--- src/rtl/counter_pkg.sv ---
// Shared helpers for the slow-rate counter blocks: prescaler sizing and
// the default clock rate.
package counter_pkg;

   localparam int DEFAULT_CLK_HZ  = 50_000_000;
   localparam int DEFAULT_TICK_HZ = 1;

   typedef enum logic {
      DIR_DOWN = 1'b0,
      DIR_UP   = 1'b1
   } dir_e;

   // Ceiling log2; only ever evaluated at elaboration time.
   function automatic int clog2(input int value);
      int bits;
      bits = 0;
      for (int v = value - 1; v > 0; v = v >> 1) begin
         bits = bits + 1;
      end
      return bits;
   endfunction

   function automatic int calc_div(input int clk_hz, input int tick_hz);
      return clk_hz / tick_hz;
   endfunction

endpackage

--- src/rtl/param_updown_counter_tick_gen.sv ---
// Free-running prescaler: TICK is a registered one-cycle enable every
// CLK_HZ/TICK_HZ cycles, first pulse DIV cycles after reset release.
module tick_gen
   import counter_pkg::*;
#(
   parameter int CLK_HZ  = DEFAULT_CLK_HZ,
   parameter int TICK_HZ = DEFAULT_TICK_HZ
) (
   input  logic Clk50MHz,
   input  logic RST,
   output logic TICK
);

   localparam int DIV   = calc_div(CLK_HZ, TICK_HZ);
   localparam int PRE_W = clog2(DIV);

   generate
      if (DIV < 2) begin : g_bad_div
         $error("tick_gen: CLK_HZ/TICK_HZ must be at least 2");
      end
   endgenerate

   localparam logic [PRE_W-1:0] LAST = PRE_W'(DIV - 1);

   logic [PRE_W-1:0] pre_cnt;
   logic             wrap_now;

   assign wrap_now = (pre_cnt == LAST);

   // NOTE: state registers use <= so every flop samples pre-edge values.
   always_ff @(posedge Clk50MHz) begin
      if (RST) begin
         pre_cnt <= '0;
         TICK    <= 1'b0;
      end else begin
         TICK <= wrap_now;
         if (wrap_now) pre_cnt <= '0;
         else          pre_cnt <= pre_cnt + PRE_W'(1);
      end
   end

endmodule

--- src/rtl/param_updown_counter.sv ---
// Up/down counter with run/stop, single-step, clamped parallel load,
// programmable terminal value and wrap or saturate at the boundaries.
module param_updown_counter
   import counter_pkg::*;
#(
   parameter int CLK_HZ  = DEFAULT_CLK_HZ,
   parameter int TICK_HZ = DEFAULT_TICK_HZ,
   parameter int WIDTH   = 8,
   parameter int MAX_VAL = 2**WIDTH - 1,
   parameter int WRAP    = 1
) (
   input  logic             Clk50MHz,
   input  logic             RST,
   input  logic             UD,
   input  logic             SS,
   input  logic             STEP,
   input  logic             LD,
   input  logic [WIDTH-1:0] LD_VAL,
   output logic [WIDTH-1:0] CNT_OUT,
   output logic             TICK,
   output logic             TC,
   output logic             HEARTBEAT
);

   generate
      if (MAX_VAL < 1 || longint'(MAX_VAL) > ((longint'(1) << WIDTH) - 1)) begin : g_bad_max
         $error("param_updown_counter: MAX_VAL must lie in 1 .. 2**WIDTH-1");
      end
   endgenerate

   localparam logic [WIDTH-1:0] MAX = WIDTH'(MAX_VAL);

   tick_gen #(
      .CLK_HZ  (CLK_HZ),
      .TICK_HZ (TICK_HZ)
   ) u_tick_gen (
      .Clk50MHz (Clk50MHz),
      .RST      (RST),
      .TICK     (TICK)
   );

   logic [1:0] ud_sync, ss_sync, step_sync;
   logic       step_d;
   logic       ss_s, step_pulse, adv;
   dir_e       dir;

   assign dir        = dir_e'(ud_sync[1]);
   assign ss_s       = ss_sync[1];
   assign step_pulse = step_sync[1] & ~step_d;
   assign adv        = (TICK & ss_s) | (step_pulse & ~ss_s);

   always_ff @(posedge Clk50MHz) begin
      if (RST) begin
         ud_sync   <= '0;
         ss_sync   <= '0;
         step_sync <= '0;
         step_d    <= 1'b0;
      end else begin
         ud_sync   <= {ud_sync[0], UD};
         ss_sync   <= {ss_sync[0], SS};
         step_sync <= {step_sync[0], STEP};
         step_d    <= step_sync[1];
      end
   end

   logic [WIDTH-1:0] load_val, adv_val;
   logic             adv_tc;

   // NOTE: every output of this block gets a default first, so no latch is inferred.
   always_comb begin
      load_val = (LD_VAL > MAX) ? MAX : LD_VAL;
      adv_val  = CNT_OUT;
      adv_tc   = 1'b0;
      if (dir == DIR_UP) begin
         if (CNT_OUT == MAX) begin
            adv_val = (WRAP != 0) ? '0 : MAX;
            adv_tc  = 1'b1;
         end else begin
            adv_val = CNT_OUT + WIDTH'(1);
         end
      end else begin
         if (CNT_OUT == '0) begin
            adv_val = (WRAP != 0) ? MAX : '0;
            adv_tc  = 1'b1;
         end else begin
            adv_val = CNT_OUT - WIDTH'(1);
         end
      end
   end

   // A load always wins over a simultaneous advance, which is dropped.
   always_ff @(posedge Clk50MHz) begin
      if (RST) begin
         CNT_OUT   <= '0;
         TC        <= 1'b0;
         HEARTBEAT <= 1'b0;
      end else begin
         if (TICK) HEARTBEAT <= ~HEARTBEAT;
         if (LD) begin
            CNT_OUT <= load_val;
            TC      <= 1'b0;
         end else if (adv) begin
            CNT_OUT <= adv_val;
            TC      <= adv_tc;
         end else begin
            TC <= 1'b0;
         end
      end
   end

endmodule
--- config.mk ---
export PLATFORM = asap7
export DESIGN_NAME = param_updown_counter
export DESIGN_NICKNAME = d
export VERILOG_FILES = /design/src/rtl/counter_pkg.sv /design/src/rtl/param_updown_counter_tick_gen.sv /design/src/rtl/param_updown_counter.sv
export SDC_FILE = /design/constraint.sdc
export NUM_CORES = 1
export LEC_CHECK = 0
export BUFFER_PORTS_ARGS = -buffer_cell BUFx2_ASAP7_75t_R
export CAP_MARGIN = 20
export CORE_ASPECT_RATIO = 0.6
export CORE_UTILIZATION = 35
export CORNER = BC
export DETAILED_ROUTE_END_ITERATION = 16
export PLACE_DENSITY = 0.53
export SYNTH_ARGS = -nofsm -noshare
export SYNTH_HDL_FRONTEND = slang
export SYNTH_SLANG_ARGS = --single-unit
--- constraint.sdc ---
# times in ps, capacitances in fF
create_clock -name Clk50MHz -period 270 [get_ports Clk50MHz]
set_input_delay 13.5 -clock Clk50MHz [delete_from_list [all_inputs] [get_ports Clk50MHz]]
set_output_delay 13.5 -clock Clk50MHz [all_outputs]
set_load 2 [all_outputs]
==> impl_metrics.py, run 1 <==
metrics = {
    "sta": {
        "fin_skew_ps": 2.56,
        "whs_ps": 3.32,
        "max_freq_mhz": 4590,
        "fin_crit_sh_pct": 80.7,
        "tns_ps": 0,
        "finalHoldViolations": 0,
        "rsz0062_at_grt": "false",
        "maxSlewHeadroom_pct": 70.8,
        "post-route-min-period_ps": 218,
        "setup_violations": 0,
        "slew_viol_final": 0,
        "tightest_slew_ps": 93.5,
        "fin_ws_ps": 52.0,
    },
    "cells_and_area": {
        "area_growth_syn_to_layout_pct": 14.6,
        "utilization_pct": 41.9,
        "layout-drive-gt1-share_pct": 36.7,
        "nNetsFinal": 288,
        "fin_area_sq_um": 35.6,
        "diodes": 0,
        "fillers": 404,
        "instances_no_fill": 327,
    },
    "floorplan": {
        "die_w_um": 14.2,
        "core_area_sq_um": 84.9,
        "die_area_sq_um": 132,
        "pin_count": 25,
        "start_util_pct": 36.6,
        "row_count": 26,
        "die_h_um": 9.29,
    },
    "power_and_ir_drop": {
        "p_switching_mw": 0.115,
        "combPwrFrac_pct": 11.8,
        "power_mw": 0.475,
        "p_clk_share_pct": 33.1,
        "power_leakage_nw": 21.4,
        "pwr-share-seq_pct": 55.1,
        "intPower_mw": 0.360,
        "netSwitchingFraction_pct": 24.2,
        "power_density_nw_per_um2": 13300,
        "ir_worst_vdd_mv": 3.14,
    },
    "worst_setup_path": {
        "crit_required_ps": 311,
        "critPathKind": "register to register",
        "critPathCaptureType": "register",
        "critPathMaxFanout": 14,
        "cp-start-kind": "register",
        "arrival_ps": 259,
    },
    "route": {
        "wl_m4_um": 49,
        "ant_nets": 0,
        "drt_pass1_iterations": 3,
        "wl_m3_um": 184,
        "drt_iter0_drc": 83,
        "vias": 2108,
        "route.layer.m2.wl_um": 299,
        "drcViolationCount": 0,
        "routed_via_density": 6.45,
        "wl_per_cell_um": 1.69,
        "finalWirelength_um": 554,
    },
    "logic_synthesis": {
        "ys_top_cells_by_area": "DFFHQNx1 (41%), AND3x1 (6.5%), OR3x1 (4.5%)",
        "synth_common_cells": "DFFHQNx1 (44), AND3x1 (23), INVx1 (22), OR3x1 (16), NAND2x1 (15)",
        "yosysTopAreaCell": "DFFHQNx1",
        "synthCells": 235,
        "yosysSeqAreaShare_pct": 41.3,
        "ys_seq_elements": 44,
        "yosys.area.top_type_share_pct": 41.3,
        "ys_types": 29,
        "synth_fp_nets": 249,
        "synthFlopType": "DFFHQNx1",
        "syn_area_sq_um": 31.0,
        "async_flop_share_pct": 0,
        "syn_avg_cell_area_sq_um": 0.132,
        "ys_warn_count": 1,
        "synth.most_common_cell": "DFFHQNx1",
    },
    "placement": {
        "post-place-ws_ps": 52.7,
        "hpwl_um": 407,
        "place_congestion": 0.558,
        "place_inst": 301,
        "dpl_cell_area_sq_um": 33.4,
        "portBuffers": 24,
    },
    "clock_network": {
        "clk_latency_ps": 43,
        "cts_buffers": 5,
        "cts.sinks": 44,
        "cts_root_buffer": "BUFx4",
        "path_clk_slew_ps": 19,
        "cts_tree": "done",
        "clockBufferDepth": 2,
        "htreeDepth": 2,
    },
    "grt": {
        "grt_pass1_wl_um": 889,
        "grt_start_max_net_pins": 20,
        "grt_usage_pct": 5.36,
        "overflow": 0,
        "grt_pass1_vias": 1874,
    },
    "run_status": {
        "outcome": "finished clean",
    },
    "flow_run": {
        "drv_cap": 0,
    },
    "min_path": {
        "min_path_type": "input pin to register",
    },
}
==> critical path: stages (launching register included) <==
cell	delay, ps
DFFHQNx1	52
OR5x1	44
OR3x2	34
NOR2x2	10
AOI21x1	28
BUFx3	29
AND2x2	17
==> routing by layer <==
metal,GRT usage [%],share of wire (%)
M7,0,0
M5,1.86,3.6
M2,15.8,54
M3,6.84,33
M6,0,0
M4,2.26,8.8
==> repair_timing <==
| action | CTS | global route |
|---|---|---|
| setup buffers | 0 | 0 |
| gates resized for setup | 0 | 0 |
| setup endpoints to repair | 0 | 0 |
| hold buffers | 18 | 0 |
| endpoints found under the hold margin | 12 | 0 |
==> power by group through the flow <==
| stage | Clock (mW) | Sequential (mW) | Combinational (mW) |
|---|---|---|---|
| floorplan | 0 | 0.267 | 0.0438 |
| global placement | 0 | 0.270 | 0.0504 |
| detailed placement | 0 | 0.271 | 0.0502 |
| CTS | 0.160 | 0.261 | 0.0563 |
| global route | 0.167 | 0.262 | 0.0588 |
| finish | 0.157 | 0.261 | 0.0560 |
==> flip-flops by register name (all words and copies together) (netlist names) <==
register            count
u_tick_gen.pre_cnt     26
step_d                  1
CNT_OUT                 8
ud_sync                 2
u_tick_gen.TICK         1
step_sync               2
TC                      1
HEARTBEAT               1
ss_sync                 2
==> layout by cell type (no fill, tap or decap), types with 3 or more instances in the layout <==
cell	count
INVx1	22
AND4x1	4
BUFx4	5
AOI21x1	3
NOR2x1	12
AND3x2	3
OA211x2	8
XNOR2x2	7
AND5x1	3
OAI21x1	9
OR2x2	8
DFFHQNx1	44
BUFx2	43
OR4x1	10
OR5x1	5
OA21x2	5
AND2x2	12
OR3x1	16
NAND2x1	15
AO21x1	4
AND3x1	23
XOR2x2	3
==> worst paths after layout <==
kind,startpoint,end,slack (ps),cells after the start
worst max-delay path,u_tick_gen.pre_cnt[0],u_tick_gen.pre_cnt[18],52,6
worst min-delay path,LD_VAL[2],CNT_OUT[2],3,4
worst max register to register,u_tick_gen.pre_cnt[0],u_tick_gen.pre_cnt[18],52,6
worst min register to register,ss_sync[0],ss_sync[1],33,1
==> area by class of cell <==
cell class                      instances  area, sq um  area share, %
Clock buffer                            7        0.816           2.30
Clock inverter                          1       0.0729          0.205
Inverter                               22        0.962           2.70
Multi-Input combinational cell        158         16.2           45.6
Sequential cell                        44         12.8           36.1
Tap cell                               52         1.52           4.26
Timing Repair Buffer                   43         3.15           8.85
==> logic make-up after synthesis <==
group	share of synthesized area [%]
and+or+nand+nor	35.2
DFF	41.3
buffers and inverters	6.39
AOI/OAI and AO/OA	11.9
xor gates and xnor gates	5.17
No activity file was read; power rests on OpenSTA's default activity.
==> run 2: changes to the inputs <==
--- a/config.mk
+++ b/config.mk
@@ -5,13 +5,14 @@
 export SDC_FILE = /design/constraint.sdc
 export NUM_CORES = 1
 export LEC_CHECK = 0
+export ABC_AREA = 1
 export BUFFER_PORTS_ARGS = -buffer_cell BUFx2_ASAP7_75t_R
 export CAP_MARGIN = 20
 export CORE_ASPECT_RATIO = 0.6
 export CORE_UTILIZATION = 35
 export CORNER = BC
 export DETAILED_ROUTE_END_ITERATION = 16
-export PLACE_DENSITY = 0.53
+export PLACE_DENSITY = 0.54
 export SYNTH_ARGS = -nofsm -noshare
 export SYNTH_HDL_FRONTEND = slang
 export SYNTH_SLANG_ARGS = --single-unit
==> constraint.sdc (replaced) <==
# times in ps, capacitances in fF
create_clock -name Clk50MHz -period 200 [get_ports Clk50MHz]
set_input_delay 10 -clock Clk50MHz [delete_from_list [all_inputs] [get_ports Clk50MHz]]
set_output_delay 10 -clock Clk50MHz [all_outputs]
set_load 2 [all_outputs]
==> run 2 against run 1 <==
Compared with the run above:
- maximum frequency up 16%
- global-route usage up 1.1 points
- critical path type unchanged
- design area up 34%
- largest cell class unchanged
==> impl_metrics.py, run 2 <==
metrics = {
    "floorplan": {
        "start_util_pct": 35.8,
        "die_area_sq_um": 161,
        "pin_count": 25,
        "row_count": 30,
        "die_w_um": 15.7,
        "core_area_sq_um": 111,
        "die_h_um": 10.2,
    },
    "worst_setup_path": {
        "crit_required_ps": 234,
        "critPathCaptureType": "register",
        "worstSetupStartpoint": "u_tick_gen.pre_cnt[0]",
        "critPathKind": "register to register",
        "r2r_start": "u_tick_gen.pre_cnt[0]",
        "arrival_ps": 222,
        "cp-start-kind": "register",
        "critPathMaxFanout": 11,
    },
    "power_and_ir_drop": {
        "netSwitchingFraction_pct": 24.7,
        "intPower_mw": 0.592,
        "power_leakage_nw": 28.4,
        "pwr-share-seq_pct": 44.5,
        "ir_worst_vdd_mv": 6.24,
        "combPwrFrac_pct": 14.3,
        "power_mw": 0.786,
        "p_clk_share_pct": 41.2,
        "power_density_nw_per_um2": 16500,
        "p_switching_mw": 0.194,
    },
    "cells_and_area": {
        "layout-drive-gt1-share_pct": 27.2,
        "final_cell_mix": "NOR2x1 (63), BUFx2 (54), NAND2x1 (50)",
        "area_growth_syn_to_layout_pct": 19.9,
        "largest_reg_flops": 26,
        "nNetsFinal": 407,
        "top_regs": "u_tick_gen.pre_cnt x26, CNT_OUT x8",
        "final_common_cell": "NOR2x1",
        "diodes": 0,
        "regMostFlops": "u_tick_gen.pre_cnt",
        "fin_area_sq_um": 47.5,
    },
    "route": {
        "drt_pass1_iterations": 3,
        "route.layer.m2.wl_um": 441,
        "wl_per_cell_um": 1.75,
        "vias": 2796,
        "drcViolationCount": 0,
        "wl_m3_um": 279,
        "wl_m4_um": 56,
        "topRoutingLayerUsed": "M5",
        "ant_nets": 0,
        "finalWirelength_um": 796,
        "routed_via_density": 6.16,
        "drt_iter0_drc": 58,
    },
    "grt": {
        "grt_usage_pct": 6.43,
        "overflow": 0,
        "grt_pass1_wl_mm": 1.28,
        "grt_pass1_vias": 2484,
        "grt_start_max_net_pins": 15,
    },
    "logic_synthesis": {
        "yosysTopAreaCell": "DFFHQNx1",
        "yosysSeqAreaShare_pct": 32.4,
        "synth.most_common_cell": "NOR2x1",
        "ys_seq_elements": 44,
        "synth_fp_nets": 339,
        "ys_types": 26,
        "synth_common_cells": "NOR2x1 (63), NAND2x1 (50), DFFHQNx1 (44), INVx1 (40), AOI21x1 (23)",
        "syn_area_sq_um": 39.6,
        "syn_avg_cell_area_sq_um": 0.122,
        "ys_top_cells_by_area": "DFFHQNx1 (32%), NOR2x1 (14%), NAND2x1 (11%)",
        "synthFlopType": "DFFHQNx1",
        "async_flop_share_pct": 0,
        "yosys.area.top_type_share_pct": 32.4,
        "synthCells": 325,
        "ys_warn_count": 1,
    },
    "flow_run": {
        "drv_cap": 0,
    },
    "sta": {
        "tns_ps": 0,
        "setup_violations": 0,
        "post-route-min-period_ps": 188,
        "slew_viol_final": 0,
        "fin_skew_ps": 2.75,
        "finalHoldViolations": 0,
        "fin_crit_sh_pct": 93.9,
        "rsz0062_at_grt": "false",
        "maxSlewHeadroom_pct": 78.9,
        "max_freq_mhz": 5320,
        "tightest_slew_ps": 67.4,
    },
    "clock_network": {
        "cts_resized": 0,
        "hold_buffers": 30,
        "path_clk_slew_ps": 20,
        "cts_tree": "done",
        "clockBufferDepth": 2,
        "cts_buffers": 5,
        "cts.sinks": 44,
        "cts_root_buffer": "BUFx4",
        "clk_latency_ps": 44,
        "cts_setup_buffers": 0,
        "htreeDepth": 2,
    },
    "placement": {
        "place_congestion": 0.552,
        "dpl_cell_area_sq_um": 43.8,
        "hpwl_um": 619,
        "portBuffers": 24,
    },
    "run_status": {
        "outcome": "finished clean",
    },
    "min_path": {
        "min_path_type": "input pin to register",
        "min-delay-start": "LD_VAL[0]",
    },
}
[run 2: final timing paths]
kind | slack [ps] | cells past startpoint | to
max | 12 | 7 | u_tick_gen.pre_cnt[2]
min | 2 | 5 | CNT_OUT[0]
max reg2reg | 12 | 7 | u_tick_gen.pre_cnt[2]
min reg2reg | 33 | 1 | ss_sync[1]
[run 2: critical path: stages (launching register included)]
cell      delay, ps
DFFHQNx1         48
NOR2x2           19
NAND2x2          18
NOR2x2           15
NAND3x1          18
OAI21x1          20
BUFx6f           24
NOR3x1           10
[run 2: layer usage]
layer	vias to the layer above	track usage [%]
M6	0	0
M1	1170	-
M2	1495	19.5
M3	112	8.64
M4	19	2.11
M7	-	0
M5	0	1.26
[run 2: power groups by stage]
| stage | Clock [mW] | Combinational (mW) | Sequential, mW |
|---|---|---|---|
| 2_1_floorplan | 0 | 0.0861 | 0.357 |
| 3_3_place_gp | 0 | 0.0993 | 0.362 |
| 3_5_place_dp | 0 | 0.0994 | 0.362 |
| 4_1_cts | 0.330 | 0.112 | 0.349 |
| 5_1_grt | 0.339 | 0.118 | 0.350 |
| 6_report | 0.324 | 0.113 | 0.349 |
[run 2: cells by family after synthesis]
logic type	after synthesis	share of synthesized area [%]
AOI/OAI and AO/OA	58	17.0
xor gates and xnor gates	10	4.05
buffers and inverters	50	6.62
DFF	44	32.4
and+or+nand+nor	163	40.0
[run 2: cell type report]
class	count	area (sq um)
multi-input combinational	231	24.2
fill	564	63.1
inverter	41	1.81
clock buffer	8	1.50
timing repair buffer	70	5.45
tap	60	1.75
sequential	44	12.8
[run 2: per-stage QoR]
step,hold slack [ps],std cells,worst slack [ps],utilization [%]
global placement,23.9,416,11.6,39.6
detailed placement,24.1,416,11.3,39.6
finish,1.58,454,12.1,42.9
global route,0.626,454,4.73,42.9
CTS,0.176,454,14.0,42.9
floorplan,5.21,325,20.8,-
==> run 3: changes to the inputs <==
--- a/config.mk
+++ b/config.mk
@@ -12,6 +12,7 @@
 export CORE_UTILIZATION = 35
 export CORNER = BC
 export DETAILED_ROUTE_END_ITERATION = 16
+export MAX_ROUTING_LAYER = M5
 export PLACE_DENSITY = 0.54
 export SYNTH_ARGS = -nofsm -noshare
 export SYNTH_HDL_FRONTEND = slang
==> run 3 against run 2 <==
Compared with the run above:
- sequential share of layout area is 0.18 points higher
- total power is 5.6% lower
- final cell count is 0.22% lower
- global-route usage is 1.5 points higher
- worst hold slack better by 0.12 ps
==> impl_metrics.py, run 3 (synthesized netlist as in run 2, its figures left out) <==
metrics = {
    "cells_and_area": {
        "regMostFlops": "u_tick_gen.pre_cnt",
        "layout-drive-gt1-share_pct": 27.0,
        "multiInputGateArea_sq_um": 24.2,
        "area_growth_syn_to_layout_pct": 19.1,
        "nNetsFinal": 406,
        "diodes": 0,
        "fillers": 585,
        "largest_reg_flops": 26,
        "regArea_sq_um": 12.8,
        "final_cell_mix": "NOR2x1 (63), BUFx2 (53), NAND2x1 (50)",
        "final_common_cell": "NOR2x1",
        "top_regs": "u_tick_gen.pre_cnt x26, CNT_OUT x8",
    },
    "sta": {
        "tightest_slew_ps": 68.3,
        "post-route-min-period_ps": 186,
        "rsz0062_at_grt": "false",
        "maxSlewHeadroom_pct": 78.6,
        "max_freq_mhz": 5380,
        "finalHoldViolations": 0,
        "slew_viol_final": 0,
        "fin_skew_ps": 2.59,
        "fin_crit_sh_pct": 92.9,
        "setup_violations": 0,
        "tns_ps": 0,
    },
    "worst_setup_path": {
        "arrival_ps": 222,
        "critPathCaptureType": "register",
        "r2r_start": "u_tick_gen.pre_cnt[0]",
        "crit_required_ps": 236,
        "timing.rr.end": "u_tick_gen.pre_cnt[12]",
        "r2r_cells": 8,
        "critPathKind": "register to register",
        "critPathMaxFanout": 5,
        "reg2reg_slack_ps": 14,
        "cp-start-kind": "register",
    },
    "placement": {
        "hpwl_um": 614,
        "portBuffers": 24,
        "place_congestion": 0.611,
    },
    "power_and_ir_drop": {
        "power_density_nw_per_um2": 15700,
        "power_mw": 0.741,
        "ir_worst_vdd_mv": 5.67,
        "power_leakage_nw": 28.1,
    },
    "min_path": {
        "holdPathStages": 5,
        "min-delay-start": "LD_VAL[0]",
        "min_path_type": "input pin to register",
        "worstHoldEndpoint": "CNT_OUT[0]",
    },
    "route": {
        "drt_pass1_iterations": 2,
        "drcViolationCount": 0,
        "drt_iter0_drc": 27,
        "wl_per_cell_um": 1.68,
        "ant_nets": 0,
        "routed_via_density": 5.89,
        "finalWirelength_um": 760,
        "vias": 2666,
    },
    "clock_network": {
        "cts.sinks": 44,
        "clk_latency_ps": 43,
        "cts_setup_buffers": 0,
        "cts_tree": "done",
        "clockBufferDepth": 2,
        "path_clk_slew_ps": 20,
        "cts_root_buffer": "BUFx4",
        "htreeDepth": 2,
        "cts_buffers": 5,
        "cts_resized": 0,
        "hold_buffers": 28,
    },
    "grt": {
        "grt_usage_pct": 7.95,
        "grt_pass1_wl_mm": 1.22,
        "overflow": 0,
        "grt_pass1_vias": 2466,
        "grt_start_max_net_pins": 15,
    },
    "floorplan": {
        "die_h_um": 10.2,
        "die_w_um": 15.7,
        "start_util_pct": 35.8,
        "pin_count": 25,
        "core_area_sq_um": 111,
        "die_area_sq_um": 161,
        "row_count": 30,
    },
    "flow_run": {
        "drv_cap": 0,
    },
    "run_status": {
        "outcome": "finished clean",
    },
}
[run 3: cell count changes in the layout (fill, tap and decap cells not counted)]
cell and delta:
BUFx12 +1, BUFx2 -1, BUFx24 -1, BUFx4f -1
INVx3 +1
[run 3: cell type report]
class	count	share of cell area [%]
clock buffers	7	2.50
clock inverters	1	0.154
inverters	41	3.83
multi-input cells	231	51.2
flip-flops and latches	44	27.2
well taps	60	3.71
repair buffers	69	11.4
[run 3: per-stage QoR]
step	util, %	area, sq um	cells	setup WS [ps]	hold slack, ps
floorplan	-	39.6	325	20.8	5.21
global placement	39.6	43.8	416	11.6	23.9
detailed placement	39.6	43.8	416	11.6	24.1
CTS	42.6	47.1	452	14.3	0.0565
global route	42.6	47.2	453	2.11	0.627
finish	42.6	47.2	453	14.2	1.69
[run 3: per-layer routing]
metal | vias to the layer above | wire length, um | GRT usage (%)
M1 | 1168 | - | -
M2 | 1384 | 437 | 18.8
M3 | 93 | 250 | 8.10
M4 | 21 | 53 | 1.87
M5 | 0 | 18 | 1.24
M6 | 0 | 0 | -
M7 | - | 0 | -
[run 3: worst max-delay path by stage]
stage,startpoint,endpoint
global route,u_tick_gen.pre_cnt[0],u_tick_gen.pre_cnt[23]
CTS,u_tick_gen.pre_cnt[0],u_tick_gen.pre_cnt[12]
global placement,u_tick_gen.pre_cnt[8],u_tick_gen.pre_cnt[20]
finish,u_tick_gen.pre_cnt[0],u_tick_gen.pre_cnt[12]
detailed placement,u_tick_gen.pre_cnt[0],u_tick_gen.pre_cnt[24]
floorplan,u_tick_gen.pre_cnt[0],u_tick_gen.pre_cnt[17]
[run 3: worst max-delay path, stage by stage (launching register included)]
cell and delay (ps):
DFFHQNx1 48, NOR2x2 19, NAND2x2 18, NOR2x2 15, INVx1 13, NOR2x1 14, NAND2x1 15, XNOR2x2 27
NOR2x1 7
[run 3: power by group]
| group | switching (mW) | total (mW) | internal, mW |
|---|---|---|---|
| sequential | 0.0115 | 0.349 | 0.338 |
| clock | 0.118 | 0.280 | 0.163 |
| combinational | 0.0628 | 0.112 | 0.0488 |
| total | 0.192 | 0.741 | 0.549 |
